`src/rtl/vreg_wr_sched_if.sv`:
```
// Bundle between the write-back requesters, the scheduler and the register file write port.
// The scheduler takes the slave view; the requesters/register file side takes the master view.
interface vreg_wr_sched_if #(
    parameter int NUM_REQ           = 3,
    parameter int NUM_OF_VECTOR_REG = 32,
    parameter int ADDR_FIELD_WIDTH  = 6,
    parameter int DATA_W            = 64,
    parameter int QDEPTH            = 4
);
    localparam int PTR_W = $clog2(NUM_OF_VECTOR_REG);
    localparam int CNT_W = $clog2(QDEPTH + 1);

    logic [NUM_REQ-1:0]                       req_vld;
    logic [NUM_REQ-1:0][PTR_W-1:0]            req_vec_reg_ptr;
    logic [NUM_REQ-1:0][ADDR_FIELD_WIDTH-1:0] req_addr;
    logic [NUM_REQ-1:0][DATA_W-1:0]           req_data;
    logic [NUM_REQ-1:0]                       req_grant;

    logic                        rf_wr_vld;
    logic [PTR_W-1:0]            rf_wr_vec_reg_ptr;
    logic [ADDR_FIELD_WIDTH-1:0] rf_wr_addr;
    logic [DATA_W-1:0]           rf_wr_data;
    logic                        rf_wr_rdy;

    logic [NUM_OF_VECTOR_REG-1:0] vreg_busy;
    logic [CNT_W-1:0]             q_count;
    logic                         q_full;

    modport slave (
        input  req_vld, req_vec_reg_ptr, req_addr, req_data, rf_wr_rdy,
        output req_grant, rf_wr_vld, rf_wr_vec_reg_ptr, rf_wr_addr, rf_wr_data,
               vreg_busy, q_count, q_full
    );

    modport master (
        output req_vld, req_vec_reg_ptr, req_addr, req_data, rf_wr_rdy,
        input  req_grant, rf_wr_vld, rf_wr_vec_reg_ptr, rf_wr_addr, rf_wr_data,
               vreg_busy, q_count, q_full
    );
endinterface

```
`src/rtl/vreg_wr_sched.sv`:
```
// Round-robin write-back scheduler: one grant per cycle into a small FIFO that feeds the
// vector register file write port, plus per-register busy tracking for hazard checks.
module vreg_wr_sched #(
    parameter int NUM_REQ           = 3,
    parameter int NUM_OF_VECTOR_REG = 32,
    parameter int ADDR_FIELD_WIDTH  = 6,
    parameter int DATA_W            = 64,
    parameter int QDEPTH            = 4
) (
    input  logic          clk_i,
    input  logic          reset_ni,
    vreg_wr_sched_if.slave bus
);
    localparam int PTR_W = $clog2(NUM_OF_VECTOR_REG);
    localparam int CNT_W = $clog2(QDEPTH + 1);
    localparam int AW    = $clog2(QDEPTH);
    localparam int RR_W  = (NUM_REQ > 1) ? $clog2(NUM_REQ) : 1;

    logic [RR_W-1:0]  rr_q, rr_d;
    logic [AW-1:0]    wr_q, rd_q;
    logic [CNT_W-1:0] cnt_q;

    logic [PTR_W-1:0]            fifo_ptr_q  [QDEPTH];
    logic [ADDR_FIELD_WIDTH-1:0] fifo_addr_q [QDEPTH];
    logic [DATA_W-1:0]           fifo_data_q [QDEPTH];

    logic            win_vld;
    logic [RR_W-1:0] win_idx;
    logic            full, push, pop;
    logic [PTR_W-1:0] win_ptr, head_ptr;

    // Search starts at the round-robin pointer and wraps once around the requesters.
    always_comb begin
        int idx;
        win_vld = 1'b0;
        win_idx = '0;
        idx     = 0;
        for (int k = 0; k < NUM_REQ; k++) begin
            idx = (int'(rr_q) + k) % NUM_REQ;
            if (!win_vld && bus.req_vld[idx]) begin
                win_vld = 1'b1;
                win_idx = RR_W'(idx);
            end
        end
    end

    // A full queue never grants, even when popping this cycle.
    assign full     = (cnt_q == CNT_W'(QDEPTH));
    assign push     = win_vld && reset_ni && !full;
    assign pop      = (cnt_q != '0) && bus.rf_wr_rdy;
    assign win_ptr  = bus.req_vec_reg_ptr[win_idx];
    assign head_ptr = fifo_ptr_q[rd_q];
    assign rr_d     = (win_idx == RR_W'(NUM_REQ - 1)) ? '0 : win_idx + 1'b1;

    for (genvar gi = 0; gi < NUM_REQ; gi++) begin : g_grant
        assign bus.req_grant[gi] = push && (win_idx == RR_W'(gi));
    end

    always_ff @(posedge clk_i) begin
        if (!reset_ni) begin
            rr_q  <= '0;
            wr_q  <= '0;
            rd_q  <= '0;
            cnt_q <= '0;
            for (int i = 0; i < QDEPTH; i++) begin
                fifo_ptr_q[i]  <= '0;
                fifo_addr_q[i] <= '0;
                fifo_data_q[i] <= '0;
            end
        end else begin
            if (push) begin
                fifo_ptr_q[wr_q]  <= win_ptr;
                fifo_addr_q[wr_q] <= bus.req_addr[win_idx];
                fifo_data_q[wr_q] <= bus.req_data[win_idx];
                wr_q              <= wr_q + 1'b1;
                rr_q              <= rr_d;
            end
            if (pop) begin
                rd_q <= rd_q + 1'b1;
            end
            if (push && !pop) begin
                cnt_q <= cnt_q + 1'b1;
            end else if (pop && !push) begin
                cnt_q <= cnt_q - 1'b1;
            end
        end
    end

    // One occupancy counter per register; simultaneous push and pop of r cancel out.
    for (genvar gi = 0; gi < NUM_OF_VECTOR_REG; gi++) begin : g_busy
        logic [CNT_W-1:0] busy_cnt_q;
        logic             inc, dec;
        assign inc = push && (win_ptr == PTR_W'(gi));
        assign dec = pop && (head_ptr == PTR_W'(gi));
        always_ff @(posedge clk_i) begin
            if (!reset_ni) begin
                busy_cnt_q <= '0;
            end else if (inc && !dec) begin
                busy_cnt_q <= busy_cnt_q + 1'b1;
            end else if (dec && !inc) begin
                busy_cnt_q <= busy_cnt_q - 1'b1;
            end
        end
        assign bus.vreg_busy[gi] = (busy_cnt_q != '0);
    end

    assign bus.rf_wr_vld         = (cnt_q != '0);
    assign bus.rf_wr_vec_reg_ptr = head_ptr;
    assign bus.rf_wr_addr        = fifo_addr_q[rd_q];
    assign bus.rf_wr_data        = fifo_data_q[rd_q];
    assign bus.q_count           = cnt_q;
    assign bus.q_full            = full;
endmodule

```
`src/flat_wrapper.sv`:
```
// flat-port wrapper written by rule: the top's interface ports become plain ports
module vreg_wr_sched_flat 
#(
    parameter int NUM_REQ           = 3,
    parameter int NUM_OF_VECTOR_REG = 32,
    parameter int ADDR_FIELD_WIDTH  = 6,
    parameter int DATA_W            = 64,
    parameter int QDEPTH            = 4
)
  (clk_i, reset_ni, bus_req_vld, bus_req_vec_reg_ptr, bus_req_addr, bus_req_data, bus_rf_wr_rdy, bus_req_grant, bus_rf_wr_vld, bus_rf_wr_vec_reg_ptr, bus_rf_wr_addr, bus_rf_wr_data, bus_vreg_busy, bus_q_count, bus_q_full);
  vreg_wr_sched_if #(.NUM_REQ(NUM_REQ), .NUM_OF_VECTOR_REG(NUM_OF_VECTOR_REG), .ADDR_FIELD_WIDTH(ADDR_FIELD_WIDTH), .DATA_W(DATA_W), .QDEPTH(QDEPTH)) bus_i ();
  input  logic clk_i;
  input  logic reset_ni;
  input wire logic [$bits(bus_i.req_vld)-1:0] bus_req_vld;
  input wire logic [$bits(bus_i.req_vec_reg_ptr)-1:0] bus_req_vec_reg_ptr;
  input wire logic [$bits(bus_i.req_addr)-1:0] bus_req_addr;
  input wire logic [$bits(bus_i.req_data)-1:0] bus_req_data;
  input wire logic [$bits(bus_i.rf_wr_rdy)-1:0] bus_rf_wr_rdy;
  output wire logic [$bits(bus_i.req_grant)-1:0] bus_req_grant;
  output wire logic [$bits(bus_i.rf_wr_vld)-1:0] bus_rf_wr_vld;
  output wire logic [$bits(bus_i.rf_wr_vec_reg_ptr)-1:0] bus_rf_wr_vec_reg_ptr;
  output wire logic [$bits(bus_i.rf_wr_addr)-1:0] bus_rf_wr_addr;
  output wire logic [$bits(bus_i.rf_wr_data)-1:0] bus_rf_wr_data;
  output wire logic [$bits(bus_i.vreg_busy)-1:0] bus_vreg_busy;
  output wire logic [$bits(bus_i.q_count)-1:0] bus_q_count;
  output wire logic [$bits(bus_i.q_full)-1:0] bus_q_full;
  assign bus_i.req_vld = bus_req_vld;
  assign bus_i.req_vec_reg_ptr = bus_req_vec_reg_ptr;
  assign bus_i.req_addr = bus_req_addr;
  assign bus_i.req_data = bus_req_data;
  assign bus_i.rf_wr_rdy = bus_rf_wr_rdy;
  assign bus_req_grant = bus_i.req_grant;
  assign bus_rf_wr_vld = bus_i.rf_wr_vld;
  assign bus_rf_wr_vec_reg_ptr = bus_i.rf_wr_vec_reg_ptr;
  assign bus_rf_wr_addr = bus_i.rf_wr_addr;
  assign bus_rf_wr_data = bus_i.rf_wr_data;
  assign bus_vreg_busy = bus_i.vreg_busy;
  assign bus_q_count = bus_i.q_count;
  assign bus_q_full = bus_i.q_full;
  vreg_wr_sched #(.NUM_REQ(NUM_REQ), .NUM_OF_VECTOR_REG(NUM_OF_VECTOR_REG), .ADDR_FIELD_WIDTH(ADDR_FIELD_WIDTH), .DATA_W(DATA_W), .QDEPTH(QDEPTH)) u_core (.clk_i(clk_i), .reset_ni(reset_ni), .bus(bus_i));
endmodule
```
`config.mk`:
```
export PLATFORM = asap7
export DESIGN_NAME = vreg_wr_sched_flat
export DESIGN_NICKNAME = d
export VERILOG_FILES = /design/src/rtl/vreg_wr_sched_if.sv /design/src/rtl/vreg_wr_sched.sv /design/src/flat_wrapper.sv
export SDC_FILE = /design/constraint.sdc
export NUM_CORES = 1
export LEC_CHECK = 0
export BUFFER_PORTS_ARGS = -buffer_cell BUFx2_ASAP7_75t_R
export CAP_MARGIN = 0
export CORE_MARGIN = 2.5
export CORE_UTILIZATION = 50
export CORNER = WC
export DETAILED_ROUTE_END_ITERATION = 6
export PLACE_DENSITY = 0.75
export SLEW_MARGIN = 25
export SYNTH_ARGS = -nofsm -noshare
export SYNTH_HDL_FRONTEND = slang
export SYNTH_SLANG_ARGS = --single-unit
```
`constraint.sdc`:
```
# times in ps, capacitances in fF
create_clock -name clk_i -period 618 [get_ports clk_i]
set_input_delay 30.9 -clock clk_i [delete_from_list [all_inputs] [get_ports clk_i]]
set_output_delay 30.9 -clock clk_i [all_outputs]
set_load 1 [all_outputs]
```
==> results.cfg, run 1 <==
[status]
status = finished with violations
violations = setup timing

[die]
num_rows = 95
start_util = 0.509
die_h_um = 31.0
dieArea_um2 = 963
num_io_pins = 346
die_x_um = 31.0
core-area_um2 = 666

[logic_synthesis]
synthTopCellsByArea = DFFHQNx1 (35%), AO21x1 (13%), AND3x1 (8.5%)
async_flop_share = 0
synth.top_cell.area_share = 0.350
syn-num-nets = 3119
netlist_area_um2 = 339
yosysMostFrequentCell = AO21x1
netlist_instances = 2887
yosysSeqAreaShare = 0.350
synth_commonest_cells = AO21x1 (487), DFFHQNx1 (407), AND3x1 (330)
yosys.area.top_type = DFFHQNx1
synthDistinctLibCells = 38
synth_flop_cell = DFFHQNx1
ys_ff_latch = 407
avgSynthCellArea_um2 = 0.117
synth_warnings = 1

[drt]
drtIter0Drc = 676
routed_wl_um = 9120
route.detailed.drc = 0
ant_nets = 0
dr.pass1.iters = 4
vias = 27900
vias_per_cell = 7.73
wl_per_cell_um = 2.52

[pwr]
vdd_ir_drop_max_mv = 2.34
comb_power_share = 0.267
power_frac_clock = 0.303
p_per_area_nw_per_um2 = 4200
p_seq_frac = 0.431
p_leak_nw = 5350
swShare = 0.295
p_total_mw = 1.64
intPower_mw = 1.15
p_switching_mw = 0.485

[hold_path]
hp-class = input port to flop
holdCritStartpoint = bus_req_data[48]

[cells_and_area]
finish.net_count = 3587
diodes = 0
area_delta_synth_final_pct = 15.7
drive_above_1_share = 0.350

[place]
gp_congestion = 0.571
post-dp-hpwl_um = 6320
dp_slack_ps = 8.25
io_buffer_count = 345

[cts]
cts.path.max_buffers = 3
cts_tree = done
h-tree-depth = 1
cts.sinks = 407
cts_made_buffers = 24
clk_latency_ps = 141
root_buffer = BUFx8
clk_pin_slew_worst_paths_ps = 27

[worst_setup_path]
endpoint_kind = output pin
cpPeakStageDelay_ps = 122
crit_required_ps = 587
critPathMaxFanout = 70
startpoint_type = flop
critPathSlowestCell = DFFHQNx3
cp_cell_sequence = INVx3, BUFx6f, OA211x2, AO21x1, BUFx2
critical_path_class = flop to output pin
reg2reg_from = u_core.bus.q_count[1]
cp.arrival_ps = 596

[timing]
holdWs_ps = 5.39
finalHoldViolCount = 0
finalMaxSlewViolations = 0
worstMarginPinSlew_ps = 274
fin_crit_sh = 1.01
layout_setup_ws_ps = -8.90
skew_ps = 17.3
finalCriticalPeriod_ps = 627
setup_viol = 34
relSlewSlack = 0.144
fmax_ghz = 1.60
rsz0062_at_grt = yes

[grt]
grt_usage = 0.108
grt.overflow.total = 0
gr-usage-m4 = 0.0405
grt_pass1_wl_um = 13700
grt_max_degree = 87
grt_pass1_vias = 26100
top_usage_layer = M3
use_m2 = 0.229
grt_use_m3 = 0.230

[job]
max-cap-violations = 0
## cells by family (layout without fill, tap and decap cells)
logic type / count (synthesis) / after routing / share of synthesized area
and+or+nand+nor: 1024 / 1024 / 0.275
AOI/OAI and AO/OA: 846 / 846 / 0.255
buffers and inverters: 551 / 1037 / 0.0920
DFF: 407 / 407 / 0.350
xor gates and xnor gates: 58 / 58 / 0.0274
adders and majority gates: 1 / 1 / 0.000602
## sequential cells by signal (all words and copies together), names as in the netlist, named ones only
| name | flops |
|---|---|
| u_core.bus.q_count | 3 |
| u_core.fifo_addr_q | 24 |
| u_core.fifo_data_q | 256 |
| u_core.fifo_ptr_q | 20 |
| u_core.g_busy.busy_cnt_q | 96 |
| u_core.rd_q | 2 |
| u_core.rr_q | 2 |
| u_core.wr_q | 2 |
## through the flow
step | setup TNS (ps) | area, µm² | utilization | cells
after global routing | -4.19 | 392 | 0.588 | 3611
after global placement | 0 | 363 | 0.546 | 3339
after floorplan | -23.0 | 339 | - | 2887
after detailed placement | 0 | 363 | 0.546 | 3339
after CTS | 0 | 390 | 0.586 | 3595
final | -114 | 392 | 0.588 | 3611
## placed cells by master, fill, tap and decap left out, types with 3 or more instances in the layout
cell,Yosys,layout
BUFx10,0,5
BUFx24,0,3
INVx1,323,319
BUFx8,0,4
AO22x1,74,73
NOR2x1,76,76
NAND2x2,0,3
XOR2x2,8,8
AND3x1,330,329
OAI21x1,43,43
BUFx4f,0,6
AOI21x1,34,34
AOI211x1,7,7
NAND3x1,13,13
NAND2x1,230,227
AOI22x1,4,4
AND4x1,51,50
AND2x2,179,179
OR4x2,4,4
BUFx6f,4,25
AND5x1,8,8
BUFx3,8,17
OAI22x1,5,5
BUFx2,214,614
OR4x1,30,30
OR5x2,8,8
OR5x1,21,21
OA211x2,78,78
XNOR2x2,50,50
BUFx5,0,8
BUFx16f,0,23
OR2x2,12,12
DFFHQNx1,407,405
OA21x2,96,96
AO211x2,11,11
NOR3x1,3,3
AO21x1,487,486
INVx3,1,8
OR3x1,59,59
OA22x2,4,4
## path summary, 6_finish.rpt
check | end | slack [ps] | cells past startpoint
worst min-delay path | u_core.fifo_data_q[2][48] | 5 | 4
worst max register to register | u_core.fifo_data_q[1][20] | 11 | 8
worst max-delay path | bus_rf_wr_data[22] | -9 | 5
worst min register to register | flop | 85 | 2
## metal layers
layer  up-vias  routed length, µm
M1       10800                  -
M2       14900               3040
M3        1938               4480
M4         282               1210
M5           2                378
M6           0                  0
M7           -                  0
## worst max-delay path: cells and delay by family, from the launching register on
| family | cells | cell delay (ps) |
|---|---|---|
| flops | 1 | 122 |
| compound gates | 2 | 153 |
| buf+inv | 3 | 124 |
## power groups by stage
stage / sequential [mW] / clock [mW] / combinational (mW)
2_1_floorplan: 0.723 / 0 / 0.312
3_3_place_gp: 0.729 / 0 / 0.402
3_5_place_dp: 0.729 / 0 / 0.406
4_1_cts: 0.709 / 0.500 / 0.432
5_1_grt: 0.710 / 0.518 / 0.458
6_report: 0.709 / 0.498 / 0.438
## what timing repair did
action / CTS / global route
hold endpoints to repair: 314 / 2
setup buffers: 2 / 16
hold buffers: 210 / 2
setup endpoints to repair: 71 / 81
resized for setup: 20 / 18
pin swaps: 0 / 9
## cell type report
class / instances / area (µm²)
fill: 3379 / 274
inverter: 325 / 14.4
clock buffer: 37 / 10.2
sequential: 407 / 119
timing repair buffer: 668 / 51.8
tap: 238 / 6.94
clock inverter: 7 / 0.554
multi-input combinational: 1929 / 189
(Power assumes the default switching activity.)
==> run 2, diff against run 1 <==
--- a/config.mk
+++ b/config.mk
@@ -12,6 +12,7 @@
 export CORNER = WC
 export DETAILED_ROUTE_END_ITERATION = 6
 export PLACE_DENSITY = 0.75
+export RECOVER_POWER = 100
 export SLEW_MARGIN = 25
 export SYNTH_ARGS = -nofsm -noshare
 export SYNTH_HDL_FRONTEND = slang
==> results.cfg, run 2 (synthesis gave the netlist of run 1 again) <==
[status]
status = finished with violations
violations = setup timing

[cells_and_area]
drive_above_1_share = 0.350
final_common_cell = BUFx2
largest_register_ff_count = 256
diodes = 0
top_register = u_core.fifo_data_q
area_delta_synth_final_pct = 15.6
finalNonFillerCells = 3611
largestRegisters = u_core.fifo_data_q x256, u_core.g_busy.busy_cnt_q x96, u_core.fifo_addr_q x24
finish.net_count = 3587
layout_common_cells = BUFx2 (615), AO21x1 (486), DFFHQNx1 (405), AND3x1 (329), INVx1 (319)
postLayoutCoreUtil = 0.588

[drt]
drtIter0Drc = 676
wl_per_cell_um = 2.52
vias_per_cell = 7.73
vias = 27900
routed_wl_um = 9120
ant_nets = 0
route.detailed.drc = 0
dr.pass1.iters = 4

[timing]
skew_ps = 17.3
finalCriticalPeriod_ps = 627
finalMaxSlewViolations = 0
worstMarginPinSlew_ps = 274
setup_viol = 34
finalHoldViolCount = 0
relSlewSlack = 0.144
layout_setup_ws_ps = -8.88
holdWs_ps = 5.39
fmax_ghz = 1.60
rsz0062_at_grt = yes
fin_crit_sh = 1.01

[worst_setup_path]
critical_path_class = flop to output pin
reg2regPathDepth = 8
reg2reg_from = u_core.bus.q_count[1]
crit_required_ps = 587
cp.arrival_ps = 596
reg2reg_setup_slack_ps = 11
startpoint_type = flop
endpoint_kind = output pin
critPathMaxFanout = 70
worstReg2RegEnd = u_core.fifo_data_q[1][20]

[die]
num_io_pins = 346
die_h_um = 31.0
dieArea_um2 = 963
die_x_um = 31.0
core-area_um2 = 666
start_util = 0.509
num_rows = 95

[pwr]
vdd_ir_drop_max_mv = 2.34
p_leak_nw = 5350
p_per_area_nw_per_um2 = 4200

[cts]
cts.sinks = 407
root_buffer = BUFx8
cts_tree = done
h-tree-depth = 1
clk_latency_ps = 141
cts.path.max_buffers = 3
clk_pin_slew_worst_paths_ps = 27
cts_made_buffers = 24

[place]
post-dp-hpwl_um = 6320
dp_cells = 3339
io_buffer_count = 345
dp_slack_ps = 8.25
gp_congestion = 0.571

[grt]
grt_pass1_vias = 26100
grt_max_degree = 87
grt_usage = 0.108
grt_pass1_wl_um = 13700
grt.overflow.total = 0

[hold_path]
whs_path_depth = 4
holdCritStartpoint = bus_req_data[48]
hp-class = input port to flop
min_to = u_core.fifo_data_q[2][48]

[job]
max-cap-violations = 0
run 2: cell count changes in the layout (fill, tap and decap cells not counted):
cell   delta
BUFx5     -1
BUFx2     +1
run 2: critical path: stages (launching register included):
cell	delay, ps
DFFHQNx3	122
INVx3	39
BUFx6f	52
OA211x2	115
AO21x1	38
BUFx2	33
run 2: final cells by class:
class                   instances  area, µm²
fillers                      3378        274
multi-input cells            1929        189
flip-flops and latches        407        119
repair buffers                668       51.7
inverters                     325       14.4
clock buffers                  37       10.2
well taps                     238       6.94
clock inverters                 7      0.554
run 2: per-layer routing:
layer / wire [µm] / track usage / vias to the layer above
M1: - / - / 10800
M6: 0 / 0 / 0
M7: 0 / 0 / -
M3: 4480 / 0.230 / 1938
M5: 378 / 0.0260 / 2
M2: 3050 / 0.229 / 14900
M4: 1210 / 0.0405 / 282
run 2: what timing repair did:
action | 4_1_cts | 5_1_grt
pin swaps | 0 | 9
setup buffers | 2 | 16
hold buffers | 210 | 2
setup endpoints to repair | 71 | 81
cloned | 0 | 0
endpoints found under the hold margin | 314 | 2
gates resized for setup | 20 | 18
run 2: through the flow:
stage / TNS (ps) / instance area, µm² / total power [mW]
after floorplan: -23.0 / 339 / 1.04
after global placement: 0 / 363 / 1.13
after detailed placement: 0 / 363 / 1.14
after CTS: 0 / 390 / 1.64
after global routing: -4.19 / 392 / 1.69
final: -114 / 392 / 1.64
run 2: how the worst max path moves through the flow:
stage                                     end  slack, ps  cells past startpoint
2_1_floorplan  u_core.g_busy[4].busy_cnt_q[2]        -21                     12
3_3_place_gp               bus_rf_wr_data[11]         17                      6
3_5_place_dp   u_core.g_busy[4].busy_cnt_q[2]          8                     10
4_1_cts                      bus_req_grant[2]          2                      7
5_1_grt        u_core.g_busy[4].busy_cnt_q[2]         -3                     11
6_report                   bus_rf_wr_data[22]         -9                      5
run 2: where the power goes:
part           internal (mW)  switching (mW)  total, mW
sequential             0.678          0.0294      0.709
clock                  0.275           0.222      0.498
combinational          0.201           0.234      0.438
total                   1.15           0.486       1.64
==> run 3, diff against run 2 <==
--- a/config.mk
+++ b/config.mk
@@ -8,10 +8,10 @@
 export BUFFER_PORTS_ARGS = -buffer_cell BUFx2_ASAP7_75t_R
 export CAP_MARGIN = 0
 export CORE_MARGIN = 2.5
-export CORE_UTILIZATION = 50
+export CORE_UTILIZATION = 53
 export CORNER = WC
 export DETAILED_ROUTE_END_ITERATION = 6
-export PLACE_DENSITY = 0.75
+export PLACE_DENSITY = 0.79
 export RECOVER_POWER = 100
 export SLEW_MARGIN = 25
 export SYNTH_ARGS = -nofsm -noshare
==> results.cfg, run 3 (synthesis gave the netlist of run 1 again) <==
[die]
die_h_um = 30.3
num_io_pins = 346
die_x_um = 30.3
start_util = 0.541
dieArea_um2 = 917
num_rows = 92
core-area_um2 = 626

[timing]
rsz0062_at_grt = yes
holdWs_ps = 5.99
finalMaxSlewViolations = 76
finalHoldViolCount = 0
layout_setup_ws_ps = -1.41
fin_tns_setup_ps = -1.99
finalCriticalPeriod_ps = 619
worstMarginPinSlew_ps = 371
skew_ps = 15.8
setup_viol = 2
fin_crit_sh = 1.00
relSlewSlack = -0.161
fmax_ghz = 1.61

[cells_and_area]
fillers = 3111
final_cell_area_um2 = 395
largest_register_ff_count = 256
seq_area_um2 = 119
postLayoutCoreUtil = 0.630
area_delta_synth_final_pct = 16.5
top_register = u_core.fifo_data_q
final_common_cell = BUFx2
largestRegisters = u_core.fifo_data_q x256, u_core.g_busy.busy_cnt_q x96, u_core.fifo_addr_q x24
multi_input_area_um2 = 190
diodes = 0
drive_above_1_share = 0.351
finalNonFillerCells = 3611
layout_common_cells = BUFx2 (614), AO21x1 (485), DFFHQNx1 (405), AND3x1 (326), INVx1 (319)
finish.net_count = 3595

[pwr]
p_per_area_nw_per_um2 = 4160
p_leak_nw = 5430
p_total_mw = 1.64
vdd_ir_drop_max_mv = 1.94

[place]
dp_slack_ps = 11.9
io_buffer_count = 345
gp_congestion = 0.581
dp_cells = 3315
post-dp-hpwl_um = 6090
dpl_cell_area_um2 = 362

[worst_setup_path]
critPathMaxFanout = 42
cpPeakStageDelay_ps = 131
crit_required_ps = 587
crit_top_cell = BUFx16f
startpoint_type = flop
critical_path_class = flop to output pin
critPathBufInv = 4
cp_cell_sequence = INVx6, BUFx16f, BUFx16f, NAND2x1, OA211x2, AO21x1, BUFx3
critPathSlowestCell = DFFHQNx3
cp.arrival_ps = 589
endpoint_kind = output pin
cp_top_family = buffers and inverters

[grt]
grt_pass1_wl_um = 13600
grt_pass1_vias = 25600
grt.overflow.total = 0
grt_usage = 0.112
grt_max_degree = 104

[drt]
ant_nets = 0
routed_wl_um = 9010
wl_per_cell_um = 2.50
vias_per_cell = 7.72
drtIter0Drc = 717
vias = 27900
route.detailed.drc = 0
dr.pass1.iters = 6

[cts]
cts_tree = done
clk_latency_ps = 141
root_buffer = BUFx8
cts.sinks = 407
cts_made_buffers = 24
cts.path.max_buffers = 3
h-tree-depth = 1
clk_pin_slew_worst_paths_ps = 25

[hold_path]
holdCritStartpoint = bus_req_data[2]
hp-class = input port to flop

[status]
violations = slew limit, setup timing
status = finished with violations

[job]
max-cap-violations = 0
run 3: cell types whose count changed in the layout (fill, tap and decap cells not counted), moves of 5 or more:
cell / delta
BUFx3: +10
BUFx12f: +6
BUFx6f: -11
BUFx16f: +5
run 3: worst paths after layout:
path,endpoint,slack [ps],cells past startpoint
setup / recovery,bus_rf_wr_data[47],-1,7
hold / removal,u_core.fifo_data_q[0][2],6,4
setup reg to reg,u_core.g_busy[13].busy_cnt_q[2],5,10
hold reg to reg,u_core.fifo_ptr_q[0][1],95,2
run 3: metal layers:
metal	routed length (µm)	vias up	track usage
M6	4	0	0
M5	353	4	0.0269
M1	-	10800	-
M7	0	-	0
M3	4450	2071	0.236
M2	2970	14700	0.238
M4	1240	297	0.0395
run 3: repair_timing:
item	in CTS	in global routing
hold buffers	221	3
pin swaps	1	10
hold endpoints to repair	317	3
setup buffers	3	17
cloned	1	3
endpoints found under the setup margin	65	235
resized for setup	21	37
run 3: layout make-up:
class | instances | share of cell area
clock buffer | 34 | 0.0236
clock inverter | 9 | 0.00465
inverter | 325 | 0.0366
multi-input combinational | 1929 | 0.480
sequential | 407 | 0.301
tap | 231 | 0.0171
timing repair buffer | 676 | 0.137
run 3: power breakdown:
part | total, mW | switching [mW] | internal (mW)
Sequential | 0.707 | 0.0286 | 0.678
Combinational | 0.448 | 0.237 | 0.207
Clock | 0.488 | 0.230 | 0.258
Total | 1.64 | 0.495 | 1.14
run 3: worst min-delay path: stages:
cell    delay, ps
BUFx2          23
AO21x1         29
AO22x1         44
AO21x1         39
